[src/rtl/spi_io_pkg.sv]
`timescale 1ns/1ps
// Shared constants for the SPI slave I/O slice.
package spi_io_pkg;

    // Default word length, MSB first.
    localparam int unsigned SPI_WORD_W   = 16;
    // Bit counter width for the default word length.
    localparam int unsigned SPI_CNT_W    = $clog2(SPI_WORD_W);
    // Fewest synchroniser stages allowed on the asynchronous pins.
    localparam int unsigned SPI_SYNC_MIN = 2;

endpackage

[src/rtl/spi_sync_edge.sv]
`timescale 1ns/1ps
// N-stage synchroniser with registered rise/fall pulses.
import spi_io_pkg::*;

module spi_sync_edge #(
    parameter int unsigned STAGES  = SPI_SYNC_MIN,
    parameter logic        RST_VAL = 1'b0
) (
    input  logic clk,
    input  logic rst_n,
    input  logic din,
    output logic dout,
    output logic rise,
    output logic fall
);

    logic [STAGES-1:0] sync_q, sync_d;
    logic              rise_q, rise_d;
    logic              fall_q, fall_d;

    // Edges come from the last two stages so each pulse lines up with the
    // cycle in which dout first shows the new level.
    always_comb begin
        sync_d = {sync_q[STAGES-2:0], din};
        rise_d = sync_q[STAGES-2] & ~sync_q[STAGES-1];
        fall_d = ~sync_q[STAGES-2] & sync_q[STAGES-1];
    end

    // Synchroniser and pulse registers.
    always_ff @(posedge clk) begin
        if (!rst_n) begin
            sync_q <= {STAGES{RST_VAL}};
            rise_q <= 1'b0;
            fall_q <= 1'b0;
        end else begin
            sync_q <= sync_d;
            rise_q <= rise_d;
            fall_q <= fall_d;
        end
    end

    assign dout = sync_q[STAGES-1];
    assign rise = rise_q;
    assign fall = fall_q;

endmodule

[src/rtl/spi_io.sv]
`timescale 1ns/1ps
// SPI mode-0 slave I/O: oversampled sclk/cs/mosi, word receive and transmit.
import spi_io_pkg::*;

module spi_io #(
    parameter int unsigned WIDTH       = SPI_WORD_W,
    parameter int unsigned SYNC_STAGES = SPI_SYNC_MIN
) (
    input  logic             clk,
    input  logic             rst_n,
    input  logic             sclk,
    input  logic             cs,
    input  logic             mosi,
    output logic             miso,
    output logic [WIDTH-1:0] rx_data,
    input  logic [WIDTH-1:0] tx_data,
    output logic             rx_valid
);

    localparam int unsigned CNT_W = $clog2(WIDTH);

    logic sclk_sync, sclk_rise, sclk_fall;
    logic cs_sync, cs_rise, cs_fall;
    logic mosi_sync;

    logic [SYNC_STAGES-1:0] mosi_sync_q, mosi_sync_d;
    logic [WIDTH-1:0]       tx_shift_q, tx_shift_d;
    logic [WIDTH-2:0]       rx_shift_q, rx_shift_d;
    logic [CNT_W-1:0]       cnt_q, cnt_d;
    logic                   miso_q, miso_d;
    logic [WIDTH-1:0]       rx_data_q, rx_data_d;
    logic                   rx_valid_q, rx_valid_d;

    spi_sync_edge #(.STAGES(SYNC_STAGES), .RST_VAL(1'b0)) u_sclk_sync (
        .clk   (clk),
        .rst_n (rst_n),
        .din   (sclk),
        .dout  (sclk_sync),
        .rise  (sclk_rise),
        .fall  (sclk_fall)
    );

    spi_sync_edge #(.STAGES(SYNC_STAGES), .RST_VAL(1'b1)) u_cs_sync (
        .clk   (clk),
        .rst_n (rst_n),
        .din   (cs),
        .dout  (cs_sync),
        .rise  (cs_rise),
        .fall  (cs_fall)
    );

    assign mosi_sync = mosi_sync_q[SYNC_STAGES-1];

    // Receive/transmit shifting, bit count and word hand-off.
    // The tx register holds the bits still to be driven: on cs_fall the MSB
    // goes straight to miso and the remainder is pre-shifted, so every sclk
    // fall simply drives tx_shift[MSB]; the word-end reload of the full
    // tx_data then makes the next fall drive the new word's MSB.
    always_comb begin
        mosi_sync_d = {mosi_sync_q[SYNC_STAGES-2:0], mosi};
        tx_shift_d  = tx_shift_q;
        rx_shift_d  = rx_shift_q;
        cnt_d       = cnt_q;
        miso_d      = miso_q;
        rx_data_d   = rx_data_q;
        rx_valid_d  = 1'b0;

        if (cs_fall) begin
            tx_shift_d = tx_data << 1;
            miso_d     = tx_data[WIDTH-1];
            cnt_d      = '0;
        end else if (cs_rise) begin
            // Any partial word is dropped; a same-cycle sclk_rise is ignored.
            cnt_d  = '0;
            miso_d = 1'b0;
        end else if (!cs_sync) begin
            if (sclk_rise) begin
                rx_shift_d = {rx_shift_q[WIDTH-3:0], mosi_sync};
                if (cnt_q == CNT_W'(WIDTH - 1)) begin
                    cnt_d      = '0;
                    rx_data_d  = {rx_shift_q, mosi_sync};
                    rx_valid_d = 1'b1;
                    tx_shift_d = tx_data;
                end else begin
                    cnt_d = cnt_q + CNT_W'(1);
                end
            end else if (sclk_fall) begin
                miso_d     = tx_shift_q[WIDTH-1];
                tx_shift_d = tx_shift_q << 1;
            end
        end
    end

    // State registers.
    always_ff @(posedge clk) begin
        if (!rst_n) begin
            mosi_sync_q <= '0;
            tx_shift_q  <= '0;
            rx_shift_q  <= '0;
            cnt_q       <= '0;
            miso_q      <= 1'b0;
            rx_data_q   <= '0;
            rx_valid_q  <= 1'b0;
        end else begin
            mosi_sync_q <= mosi_sync_d;
            tx_shift_q  <= tx_shift_d;
            rx_shift_q  <= rx_shift_d;
            cnt_q       <= cnt_d;
            miso_q      <= miso_d;
            rx_data_q   <= rx_data_d;
            rx_valid_q  <= rx_valid_d;
        end
    end

    assign miso     = miso_q;
    assign rx_data  = rx_data_q;
    assign rx_valid = rx_valid_q;

    // sclk level itself is only consumed through its edge pulses.
    logic unused_sclk_level;
    assign unused_sclk_level = sclk_sync;

endmodule

[config.mk]
export PLATFORM = asap7
export DESIGN_NAME = spi_io
export DESIGN_NICKNAME = d
export VERILOG_FILES = /design/src/rtl/spi_io_pkg.sv /design/src/rtl/spi_sync_edge.sv /design/src/rtl/spi_io.sv
export SDC_FILE = /design/constraint.sdc
export NUM_CORES = 1
export LEC_CHECK = 0
export CAP_MARGIN = 0
export CORE_MARGIN = 2
export CORE_UTILIZATION = 55
export CORNER = BC
export CTS_BUF_LIST = BUFx8_ASAP7_75t_R
export CTS_CLUSTER_SIZE = 40
export DETAILED_ROUTE_END_ITERATION = 10
export DONT_BUFFER_PORTS = 1
export PLACE_DENSITY = 0.76
export REMOVE_ABC_BUFFERS = 1
export SYNTH_ARGS = -nofsm -noshare
export SYNTH_HDL_FRONTEND = slang
export SYNTH_SLANG_ARGS = --single-unit
[constraint.sdc]
# times in ps, capacitances in fF
create_clock -name clk -period 210 [get_ports clk]
set_clock_uncertainty 15 [all_clocks]
set_input_delay 42 -clock clk [delete_from_list [all_inputs] [get_ports clk]]
set_output_delay 42 -clock clk [all_outputs]
set_load 0.5 [all_outputs]
Word level (Yosys, flattened, before mapping)
Index checks and enable logic that the tools add are counted.
- $add $sub $neg: 1
- eq/ne operators: 7
- multiplexer cells: 13
- bitwise operators: 12
- reductions and logical operators: 12
- operators with widths (kind ; number):
    $mux 16 ; 6
    $reduce_and 4->1 ; 3
    $not 1->1 ; 8
    $mux 1 ; 6
    $ne 2x2->1 const B ; 3
    $reduce_bool 3->1 ; 2
    $reduce_and 5->1 ; 1
    $reduce_or 5->1 ; 1
    $add 4x1->4 const B ; 1
    $and 1x1->1 ; 4
    $eq 4x4->1 const B ; 1
    $mux 4 ; 1
    $ne 3x1->1 const B ; 1
    $ne 3x2->1 const B ; 1
    $ne 3x3->1 const B ; 1
    $reduce_and 3->1 ; 1
    $reduce_or 3->1 ; 1
    $reduce_and 2->1 ; 1
    $reduce_bool 2->1 ; 1
    $reduce_or 2->1 ; 1
- register bits: 63
- output and inout bits: 18
- logic and storage cells: 59

Depth between registers and ports, before layout
Gate-level depths: netlist of the first run.
- depth after elaboration: 6
- mapped depth: 7
- mapped depth without buffers: 4

Modules after synthesis
From an unflattened synthesis of the first run, not the netlist that was laid out.
- cell total of the unflattened synthesis: 328
- area total of the unflattened synthesis: 41.626 um^2
- by module, submodules not included (module ; times used ; cells each ; area each (um^2) ; sequential area each (um^2)):
    spi_io ; 1 ; 303 ; 37.995 ; 16.038
    spi_sync_edge (u_cs_sync) ; 1 ; 13 ; 1.881 ; 1.166
    spi_sync_edge (u_sclk_sync) ; 1 ; 12 ; 1.750 ; 1.166

Least setup slack after synthesis of the first run
OpenSTA, ideal clock, no wires.
- kind: register -> register
- start point: register u_sclk_sync.rise_q, in the netlist u_sclk_sync.rise
- end point: register rx_data_q[10], in the netlist rx_data[10]
- setup time: 15.2 ps
- arrival time: 174.0 ps
- data required time: 179.8 ps
- slack: 5.9 ps
- cell stages (with the launch flop): 8
- buffers on the path: 3
- cell sequence: DFFHQNx1 BUFx6f OR5x2 OR2x6 BUFx12f BUFx12f NAND2x1 OA211x2
- longest elaborated chain between the ends: 1
- RTL lines (what ; RTL line ; text):
    start, declared ; spi_sync_edge.sv:18 ; logic rise_q, rise_d;
    start signal, assigned ; spi_sync_edge.sv:37 ; rise_q <= rise_d;
    $reduce_and 5->1 (no line) ; n/a ;
    end signal, assigned ; spi_io.sv:110 ; rx_data_q <= rx_data_d;
    end, declared ; spi_io.sv:31 ; logic [WIDTH-1:0] rx_data_q, rx_data_d;
No other way between the ends.
A chain may end at the register's enable or synchronous reset.

Final worst setup path of the first run
- start point: register u_sclk_sync.rise_q, in the netlist u_sclk_sync.rise
- end point: register rx_data_q[13], in the netlist rx_data[13]
The elaborated chain is that of the path after synthesis.

==> impl_results.md, run 1 <==
- Slew Limit Fails: 0
- CP Depth: 4
- Fin cells: 421
- Comb power frac: 7.4%
- Cell count after placement: 397
- Final worst slack: 7.16 ps
- Worst path cell trace: OR5x2, OR2x6, INVx1, OA211x2
- Area growth, synth to finish: 7.65%
- DRC violations left: 0
- Max stage delay on crit path: 53 ps
- Vias in the first global route: 2748
- Drt pass-1 iters: 3
- Hold buffer count at cts: 8
- Post-Route WL: 794 um
- Reg power frac: 48.4%
- Hold crit path type: input pin to flop
- FF+latch count, synth: 63
- Vias per cell: 6.81
- FMAX: 4930 MHz
- Final Hold Vio Count: 0
- CTS root buf: BUFx8
- RSZ-0062 raised after global routing: no
- Max Cap Violations: 0
- Setup slack after placement: 10.6 ps
- Initial Util: 57.3%
- Core ar.: 81.8 um^2
- Worst reg2reg endpoint: rx_data[13]$_SDFFE_PN0P_
- Buffers and inverters on the worst path: 1
- Critical path type: flop to flop
- Final HPWL from detailed placement: 541 um
- Warnings, synthesis: 1
- CTS tree: done
- GRT Util Overall: 5.64%
- Share of cells above drive strength 1: 50.4%
- Final setup violation count: 0
- P_sw: 0.000235 W
- CP top delay family: simple AND/OR/NAND/NOR gates
- Minimum clock period: 203 ps
- Worst r2r src: u_sclk_sync.rise$_SDFF_PN0_
- Cell-internal power: 0.000738 W
- Number of post-CTS setup repair buffers: 0
- Sequential share of the synthesized area: 39.2%
- Drt wl/cell: 1.89 um
- Measured slew at the worst slew-check pin: 60.9 ps
- DR iter-0 viols: 39
- Switching share of power: 24.2%
- First-pass GRT wire length: 1.30 mm
- H-tree depth: 3
- Crit-path slowest cell: DFFHQNx1
- Clock Latency Late Sink: 40 ps
- CTS clk-pin slew, worst paths: 12 ps
- Antenna Nets Post-Route: 0
- Die Area: 175 um^2
- Routability Congestion: 0.538
- ANT cells: 0
- Worst Path Required: 227 ps
- Detailed-route via count: 2865
- Gates resized, CTS repair: 0
- PwrDens: 19300 nW/um^2
- Setup crit end: rx_data[13]$_SDFFE_PN0P_
- Avg Cell Area, Syn: 0.137 um^2
- Final core occ: 61.7%
- Period utilization: 96.6%
- DIE HEIGHT: 13.2 um
- Register-to-Register Path Depth: 4
- CP Capture Type: flop
- Port bufs: 0
- Worst R2R Setup Slack: 7 ps
- Peak VDD IR: 5.04 mV
- Total congestion overflow: 0
- Slew margin rel.: 81.0%
- Max clock buf depth: 2
- Die width: 13.2 um
- Num CTS Buffers: 9
- Largest net degree at the start of global routing: 52
- Crit Path Max Fanout: 27
- Run status: finished clean
- Mapped cell area: 46.9 um^2
- CTS sink cnt: 63
- FP Rows: 33
- Critical path arrival: 220 ps
- Ports: 39
- Startpoint types: flop
- Clock Power Share: 44.2%
- Gate Count Post-Synth: 342
- Distinct cell type count after synthesis: 30
- Critical path origin: u_sclk_sync.rise$_SDFF_PN0_
- Leak: 33.7 nW
- Nets: 371
[worst min-delay path by stage]
stage,from,cells past startpoint,to
2_1_floorplan,u_cs_sync.sync_q[0]$_SDFF_PN1_,1,u_cs_sync.sync_q[1]$_SDFF_PN1_
3_3_place_gp,u_sclk_sync.sync_q[1]$_SDFF_PN0_,1,u_sclk_sync.rise$_SDFF_PN0_
3_5_place_dp,u_cs_sync.sync_q[0]$_SDFF_PN1_,1,u_cs_sync.sync_q[1]$_SDFF_PN1_
4_1_cts,rst_n,1,cnt_q[0]$_SDFFE_PP0P_
5_1_grt,tx_data[15],2,miso$_SDFFE_PN0P_
6_report,rst_n,1,cnt_q[0]$_SDFFE_PP0P_
[stage by stage]
| stage | instance area [um^2] | hold WS, ps | total power [W] | setup TNS, ps |
|---|---|---|---|---|
| 2_1_floorplan | 44.3 | 19.7 | 0.000541 | -3575 |
| 3_3_place_gp | 47.6 | 20.9 | 0.000551 | 0 |
| 3_5_place_dp | 47.6 | 21.7 | 0.000552 | 0 |
| 4_1_cts | 50.5 | 1.02 | 0.000975 | 0 |
| 5_1_grt | 50.5 | 1.39 | 0.000992 | 0 |
| 6_report | 50.5 | 0.504 | 0.000973 | 0 |
[cells in the final DEF (no fill, tap or decap), types with 2 or more instances in the layout]
cell type  netlist  layout
BUFx2           15       8
OR3x1           19      19
BUFx3            3      13
AND4x1           5       5
AO31x2           2       2
AND5x1           2       2
BUFx6f           2       2
OAI21x1          2       2
OA31x2          30      30
INVx1           58      58
AND3x1           5       5
OA211x2         32      32
INVx3            0       3
DFFHQNx1        63      63
NOR2x1           4       4
XOR2x2           2       2
BUFx8            0      10
INVx5            0       2
NAND2x1         15      15
AND2x2          51      51
OA21x2          16      16
[cells in the mapped netlist]
cell type  count  area share, %
BUFx4f         4           0.99
BUFx3          3           0.56
OAI21x1        2           0.50
OA31x2        30             14
INVx1         58            5.4
AND4x1         5            1.1
BUFx12f        2            1.1
INVx2          1           0.12
OR5x2          1           0.28
NOR2x1         4           0.75
NOR2x2         1           0.31
OR5x1          1           0.25
XNOR2x2        1           0.34
AND3x1         5           0.93
XOR2x2         2           0.68
BUFx6f         2           0.62
DFFHQNx1      63             39
AOI21x1        1           0.25
AO31x2         2           0.99
BUFx2         15            2.3
NAND3x2        1           0.62
AND2x2        51            9.5
NAND2x1       15            2.8
OR4x1          1           0.22
OR3x1         19            3.5
AND2x4         1           0.31
OA211x2       32            8.0
AND5x1         2           0.50
OR2x6          1           0.37
OA21x2        16            3.5
[state kept, by name, indices dropped and copies added, names as in the netlist]
register / cells
u_sclk_sync.sync_q: 2
u_sclk_sync.rise: 1
u_cs_sync.rise: 1
rx_valid: 1
mosi_sync_q: 2
cnt_q: 4
rx_shift_q: 15
u_cs_sync.sync_q: 2
u_sclk_sync.fall: 1
u_cs_sync.fall: 1
rx_data: 16
tx_shift_q: 16
miso: 1
[layer usage]
metal | GRT usage, % | routed length (um) | up-vias
M1 | - | - | 1155
M3 | 10.5 | 366 | 141
M6 | 0 | 0 | 0
M4 | 2.54 | 71 | 39
M2 | 12.1 | 313 | 1530
M7 | 0 | 0 | -
M5 | 2.60 | 43 | 0
[kinds of logic (layout without fill, tap and decap cells)]
| group | count (synthesis) | count (layout) | synth area share, % |
|---|---|---|---|
| AO/OA/AOI/OAI | 83 | 83 | 27.2 |
| XOR/XNOR | 3 | 3 | 1.03 |
| AND/OR/NAND/NOR | 108 | 108 | 21.5 |
| flip-flops | 63 | 63 | 39.2 |
| buffers and inverters | 85 | 98 | 11.2 |
[layout make-up]
| class | count | area [um^2] |
|---|---|---|
| Tap cell | 66 | 1.92 |
| Clock buffer | 10 | 1.75 |
| Timing Repair Buffer | 23 | 2.01 |
| Clock inverter | 6 | 0.539 |
| Inverter | 59 | 2.60 |
| Sequential cell | 63 | 18.4 |
| Fill cell | 397 | 31.3 |
| Multi-Input combinational cell | 194 | 23.3 |
[power by group through the flow]
| stage | combinational, W | sequential [W] | clock [W] |
|---|---|---|---|
| after floorplan | 0.0000534 | 0.000487 | 0 |
| after CTS | 0.0000724 | 0.000471 | 0.000432 |
| after global routing | 0.0000758 | 0.000471 | 0.000446 |
| after detailed placement | 0.0000676 | 0.000484 | 0 |
| final | 0.0000723 | 0.000470 | 0.000430 |
| after global placement | 0.0000668 | 0.000484 | 0 |
Power figures use the tool's default switching activity.
==> run 2: changes to the inputs <==
--- a/config.mk
+++ b/config.mk
@@ -5,6 +5,7 @@
 export SDC_FILE = /design/constraint.sdc
 export NUM_CORES = 1
 export LEC_CHECK = 0
+export ABC_AREA = 1
 export CAP_MARGIN = 0
 export CORE_MARGIN = 2
 export CORE_UTILIZATION = 55
==> impl_results.md, run 2 <==
- Run status: finished clean
- Mapped cell area: 45.0 um^2 (-4.0%)
- Die Area: 170 um^2 (-2.8%)
- Routability Congestion: 0.530 (-1.5%)
- Minimum clock period: 194 ps (-8.57 ps)
- Final setup TNS: 0 ps (unchanged)
- Number of post-CTS setup repair buffers: 0 (unchanged)
- Avg Cell Area, Syn: 0.125 um^2 (-8.5%)
- Warnings, synthesis: 1 (unchanged)
- Antenna Nets Post-Route: 0 (unchanged)
- Largest net degree at the start of global routing: 34 (-35%)
- M3 Wirelength: 320 um (-13%)
- First-pass GRT wire length: 1.17 mm (-9.7%)
- Max clock buf depth: 2 (unchanged)
- Cell-internal power: 0.000737 W (-0.11%)
- Cell count after placement: 412 (+3.8%)
- Die width: 13.0 um (-1.4%)
- Setup slack after placement: 16.5 ps (+5.92 ps)
- Area after DPL: 46.2 um^2 (-3.0%)
- Num CTS Buffers: 9 (unchanged)
- Wl on M2: 275 um (-12%)
- P_sw: 0.000249 W (+5.9%)
- Peak VDD IR: 5.13 mV (+1.8%)
- Layout fillers: 409 (+3.0%)
- Final instance area: 49.0 um^2 (-3.0%)
- H-tree depth: 3 (unchanged)
- Slew Limit Fails: 0 (unchanged)
- Leak: 31.9 nW (-5.6%)
- DR iter-0 viols: 77 (+97%)
- M4 WL: 56 um (-21%)
- Crit-path slowest cell: DFFHQNx1
- Synth area leader: DFFHQNx1
- Max stage delay on crit path: 53 ps (about the same)
- Max Cap Violations: 0 (unchanged)
- GRT Util Overall: 5.31% (-0.33 points)
- Gate Count Post-Synth: 359 (+5.0%)
- Critical path arrival: 212 ps (-8 ps)
- Final worst slack: 15.7 ps (+8.57 ps)
- FP Rows: 32 (-3.0%)
- Final core occ: 63.2% (+1.5 points)
- Drt wl/cell: 1.60 um (-15%)
- Fin cells: 435 (+3.3%)
- Vias in the first global route: 2557 (-7.0%)
- ANT cells: 0 (unchanged)
- Measured slew at the worst slew-check pin: 90.1 ps (+29.1 ps)
- RSZ-0062 raised after global routing: no
- Core ar.: 77.4 um^2 (-5.3%)
- Share of cells above drive strength 1: 31.3% (-19 points)
- CTS tree: done
- CTS root buf: BUFx8
- Detailed-route via count: 2694 (-6.0%)
- Comb power frac: 8.7% (+1.3 points)
- Synth cell count leaders: DFFHQNx1 (63), OA21x2 (63), INVx1 (58)
- Reg power frac: 47.9% (-0.5 points)
- Final Hold Vio Count: 0 (unchanged)
- Final HPWL from detailed placement: 481 um (-11%)
- FMAX: 5150 MHz (+4.4%)
- Max layer used: M5
- Final setup violation count: 0 (unchanged)
- Port bufs: 0 (unchanged)
- CTS clk-pin slew, worst paths: 12 ps (about the same)
- PwrDens: 20100 nW/um^2 (+4.5%)
- Clock Latency Late Sink: 40 ps (about the same)
- Crit Path Max Fanout: 33 (+22%)
- Nets: 387 (+4.3%)
- Drt pass-1 iters: 2 (-1)
- Area growth, synth to finish: 8.74%
- Slew margin rel.: 71.9% (-9.1 points)
- Sequential share of the synthesized area: 40.8% (+1.6 points)
- Initial Util: 58.2% (+0.81 points)
- Worst Path Required: 227 ps (about the same)
- Critical path type: flop to flop
- Most area-consuming cells after synthesis: DFFHQNx1 (41%), OA21x2 (14%), AOI21x1 (8.8%)
- Ports: 39 (unchanged)
- Share of the synthesized area in the top cell type: 40.8% (+1.6 points)
- Switching share of power: 25.3% (+1.1 points)
- Share of flip-flops with an asynchronous set or reset: 0% (unchanged)
- Most frequent cell on the critical path: NAND2x2
- CTS sink cnt: 63 (unchanged)
- Post-Route WL: 698 um (-12%)
- Top_reg_cell synth: DFFHQNx1
- Distinct cell type count after synthesis: 22 (-27%)
- Clock Power Share: 43.4% (-0.8 points)
- DIE HEIGHT: 13.0 um (-1.4%)
- FF+latch count, synth: 63 (unchanged)
- Most frequent cells in the layout: OA21x2 (63), DFFHQNx1 (63), INVx1 (58), NAND2x1 (35), AOI21x1 (34)
- CP Capture Type: flop
- Vias per cell: 6.19 (-9.0%)
- Hold crit path type: input pin to flop
- Startpoint types: flop
- Worst path cell trace: NOR2x2, NAND2x2, INVx4, NAND2x2, BUFx6f, OA21x2
- Period utilization: 92.5% (-4.1 points)
- DRC violations left: 0 (unchanged)
- Total congestion overflow: 0 (unchanged)
run 2: cell types whose count changed in the layout (fill, tap and decap cells not counted), sizes merged, moves of 7 or more:
cell | before | now
OAI21 | 2 | 33
OR3 | 19 | 0
BUF | 33 | 26
AOI21 | 1 | 34
NAND2 | 15 | 38
NOR2 | 5 | 24
AND2 | 52 | 10
OA211 | 32 | 0
OA31 | 30 | 0
OA21 | 16 | 63
run 2: kinds of logic (layout without fill, tap and decap cells):
| family | count (synthesis) | in the layout | synth area share [%] |
|---|---|---|---|
| AO/OA/AOI/OAI | 133 | 133 | 32.3 |
| AND/OR/NAND/NOR | 80 | 80 | 16.3 |
| flip-flops | 63 | 63 | 40.8 |
| buffers and inverters | 83 | 95 | 10.6 |
run 2: timing repair:
item                                   in CTS  in global routing
gates resized for setup                     0                  0
hold buffers                                6                  1
endpoints found under the hold margin      22                  1
run 2: worst paths after layout:
| kind | startpoint | end | slack [ps] | cells after the start |
|---|---|---|---|---|
| worst max-delay path | u_sclk_sync.rise$_SDFF_PN0_ | rx_data[5]$_SDFFE_PN0P_ | 16 | 6 |
| worst min register to register | mosi_sync_q[0]$_SDFF_PN0_ | mosi_sync_q[1]$_SDFF_PN0_ | 19 | 1 |
| worst max register to register | u_sclk_sync.rise$_SDFF_PN0_ | rx_data[5]$_SDFFE_PN0P_ | 16 | 6 |
| worst min-delay path | tx_data[1] | tx_shift_q[2]$_SDFFE_PN0P_ | 2 | 4 |
run 2: power by group through the flow:
stage	sequential, W	combinational, W	clock [W]
after floorplan	0.000488	0.0000682	0
final	0.000472	0.0000859	0.000428
after detailed placement	0.000486	0.0000794	0
after global placement	0.000486	0.0000786	0
after CTS	0.000472	0.0000862	0.000431
after global routing	0.000472	0.0000906	0.000447
run 2: worst max-delay path: cells and delay by family, from the launching register on:
family | cells | cell delay (ps)
buffers and inverters | 2 | 35
AOI/OAI and AO/OA | 1 | 24
and+or+nand+nor | 3 | 46
DFF | 1 | 53
run 2: final cells by class:
type / instances / area, um^2 / area share (%)
multi-input combinational: 213 / 21.9 / 44.7
sequential: 63 / 18.4 / 37.5
inverter: 63 / 2.89 / 5.89
tap: 64 / 1.87 / 3.81
clock buffer: 10 / 1.75 / 3.57
timing repair buffer: 16 / 1.65 / 3.36
clock inverter: 6 / 0.539 / 1.10
run 2: layer usage:
metal,GRT usage [%],up-vias
M1,-,1152
M2,11.6,1400
M3,9.78,92
M4,2.06,50
M5,2.62,0
M6,0,0
M7,0,-
run 2: through the flow:
stage          hold WS (ps)  total power (W)
4_1_cts                1.01         0.000990
2_1_floorplan          17.8         0.000556
3_5_place_dp           18.1         0.000565
6_report               2.02         0.000986
5_1_grt                1.62          0.00101
3_3_place_gp           18.3         0.000565
==> run 3: changes to the inputs <==
--- a/config.mk
+++ b/config.mk
@@ -14,6 +14,7 @@
 export CTS_CLUSTER_SIZE = 40
 export DETAILED_ROUTE_END_ITERATION = 10
 export DONT_BUFFER_PORTS = 1
+export GPL_TIMING_DRIVEN = 0
 export PLACE_DENSITY = 0.76
 export REMOVE_ABC_BUFFERS = 1
 export SYNTH_ARGS = -nofsm -noshare
==> impl_results.md, run 3 (same netlist as run 2, synthesis figures left out) <==
- Run status: finished clean
- Final setup violation count: 0 (unchanged)
- Final Hold Vio Count: 0 (unchanged)
- Slew Limit Fails: 0 (unchanged)
- Final worst slack: 8.96 ps (-6.77 ps)
- RSZ-0062 raised after global routing: no
- ANT cells: 0 (unchanged)
- DIE HEIGHT: 13.0 um (unchanged)
- Max Cap Violations: 0 (unchanged)
- Vias in the first global route: 2687 (+5.1%)
- Die Area: 170 um^2 (unchanged)
- Antenna Nets Post-Route: 0 (unchanged)
- H-tree depth: 3 (unchanged)
- Core ar.: 77.4 um^2 (unchanged)
- Leak: 33.0 nW (+3.8%)
- Critical path arrival: 216 ps (+5 ps)
- Hold crit path type: input pin to flop
- Area growth, synth to finish: 9.94%
- Commonest non-fill, non-tap cell in the layout: OA21x2
- Largest net degree at the start of global routing: 34 (unchanged)
- Share of cells above drive strength 1: 32.4% (+1.1 points)
- FP Rows: 32 (unchanged)
- Num CTS Buffers: 9 (unchanged)
- Port bufs: 0 (unchanged)
- Ports: 39 (unchanged)
- Measured slew at the worst slew-check pin: 184 ps (+94.4 ps)
- Die width: 13.0 um (unchanged)
- Drt pass-1 iters: 4 (+2)
- Critical path type: flop to flop
- Drt wl/cell: 1.67 um (+4.3%)
- DRC violations left: 0 (unchanged)
- Final setup TNS: 0 ps (unchanged)
- Total congestion overflow: 0 (unchanged)
- Vias per cell: 6.32 (+2.0%)
- CTS root buf: BUFx8
- First-pass GRT wire length: 1.23 mm (+5.5%)
- Most frequent cells in the layout: OA21x2 (63), DFFHQNx1 (61), INVx1 (58), NAND2x1 (35), AOI21x1 (34)
- CTS clk-pin slew, worst paths: 11 ps (about the same)
- FMAX: 4970 MHz (-3.4%)
- PwrDens: 20400 nW/um^2 (+1.1%)
- Max clock buf depth: 2 (unchanged)
- Final HPWL from detailed placement: 476 um (-1.0%)
- Peak VDD IR: 7.00 mV (+36%)
- Initial Util: 58.2% (unchanged)
- CP Capture Type: flop
- Slew margin rel.: 42.3% (-30 points)
- Clock Latency Late Sink: 40 ps (about the same)
- DR iter-0 viols: 67 (-13%)
- CTS sink cnt: 63 (unchanged)
- Minimum clock period: 201 ps (+6.77 ps)
- Startpoint types: flop
- CTS tree: done
- Period utilization: 95.7% (+3.2 points)
- Nets: 390 (+0.78%)
- Setup slack after placement: -105 ps (-122 ps)
- Worst Path Required: 225 ps (-2 ps)
- GRT Util Overall: 5.62% (+0.31 points)
- Crit Path Max Fanout: 33 (unchanged)
- Post-Route WL: 733 um (+5.0%)
- Detailed-route via count: 2767 (+2.7%)
- Routability Congestion: 0.537 (+1.4%)
run 3: cell count changes in the layout (fill, tap and decap cells not counted), sizes merged:
cell,delta
NAND2,+1
BUF,+4
INV,-2
run 3: final cells by class:
cell class              instances  area [um^2]
fillers                       430         27.9
well taps                      64         1.87
repair buffers                 18         1.82
clock buffers                  12         2.10
clock inverters                 4        0.335
inverters                      63         2.92
multi-input cells             214         22.1
flip-flops and latches         63         18.4
run 3: critical path, cell delays in order (launching register included):
cell	delay [ps]
DFFHQNx2	54
INVx5	26
NOR2x2	14
AOI21x1	17
INVx2	9
NAND2x2	12
BUFx6f	18
AOI21x1	10
NOR2x1	9
run 3: final timing paths:
kind	depth (start not counted)	slack [ps]	to	startpoint
min reg2reg	1	19	mosi_sync_q[1]$_SDFF_PN0_	mosi_sync_q[0]$_SDFF_PN0_
min	4	3	tx_shift_q[7]$_SDFFE_PN0P_	tx_data[6]
max	8	9	tx_shift_q[4]$_SDFFE_PN0P_	u_sclk_sync.rise$_SDFF_PN0_
max reg2reg	8	9	tx_shift_q[4]$_SDFFE_PN0P_	u_sclk_sync.rise$_SDFF_PN0_
run 3: metrics by stage:
stage / total power [W] / std cells / utilization (%) / cell area (um^2) / hold WS (ps)
after detailed placement: 0.000562 / 403 / 58.2 / 45.0 / 18.2
after floorplan: 0.000556 / 339 / - / 43.2 / 17.8
after global placement: 0.000561 / 403 / 58.2 / 45.0 / 18.2
after CTS: 0.00101 / 437 / 63.8 / 49.4 / 1.02
after global routing: 0.00103 / 438 / 63.9 / 49.5 / 2.31
final: 0.00101 / 438 / 63.9 / 49.5 / 2.72
run 3: routing by layer:
layer / share of wire (%) / track usage, % / up-vias / wire length, um
M1: - / - / 1159 / -
M2: 39 / 12.3 / 1449 / 286
M3: 45 / 10.4 / 119 / 333
M4: 9.3 / 2.27 / 40 / 68
M5: 6.1 / 2.64 / 0 / 45
M6: 0 / 0 / 0 / 0
M7: 0 / 0 / - / 0
run 3: where the power goes:
group	leakage [nW]	switching, W	internal, W	total [W]
Sequential	10.4	0.00000650	0.000467	0.000473
Combinational	20.6	0.0000480	0.0000359	0.0000839
Clock	2.07	0.000182	0.000268	0.000450
run 3: timing repair:
action                                  in CTS  in global routing
hold buffers                                 6                  1
endpoints found under the hold margin       22                  1
endpoints found under the setup margin      49                 10
gates resized for setup                      5                  1
setup buffers                               11                  0
pin swaps                                    5                  0
cloned                                       1                  0
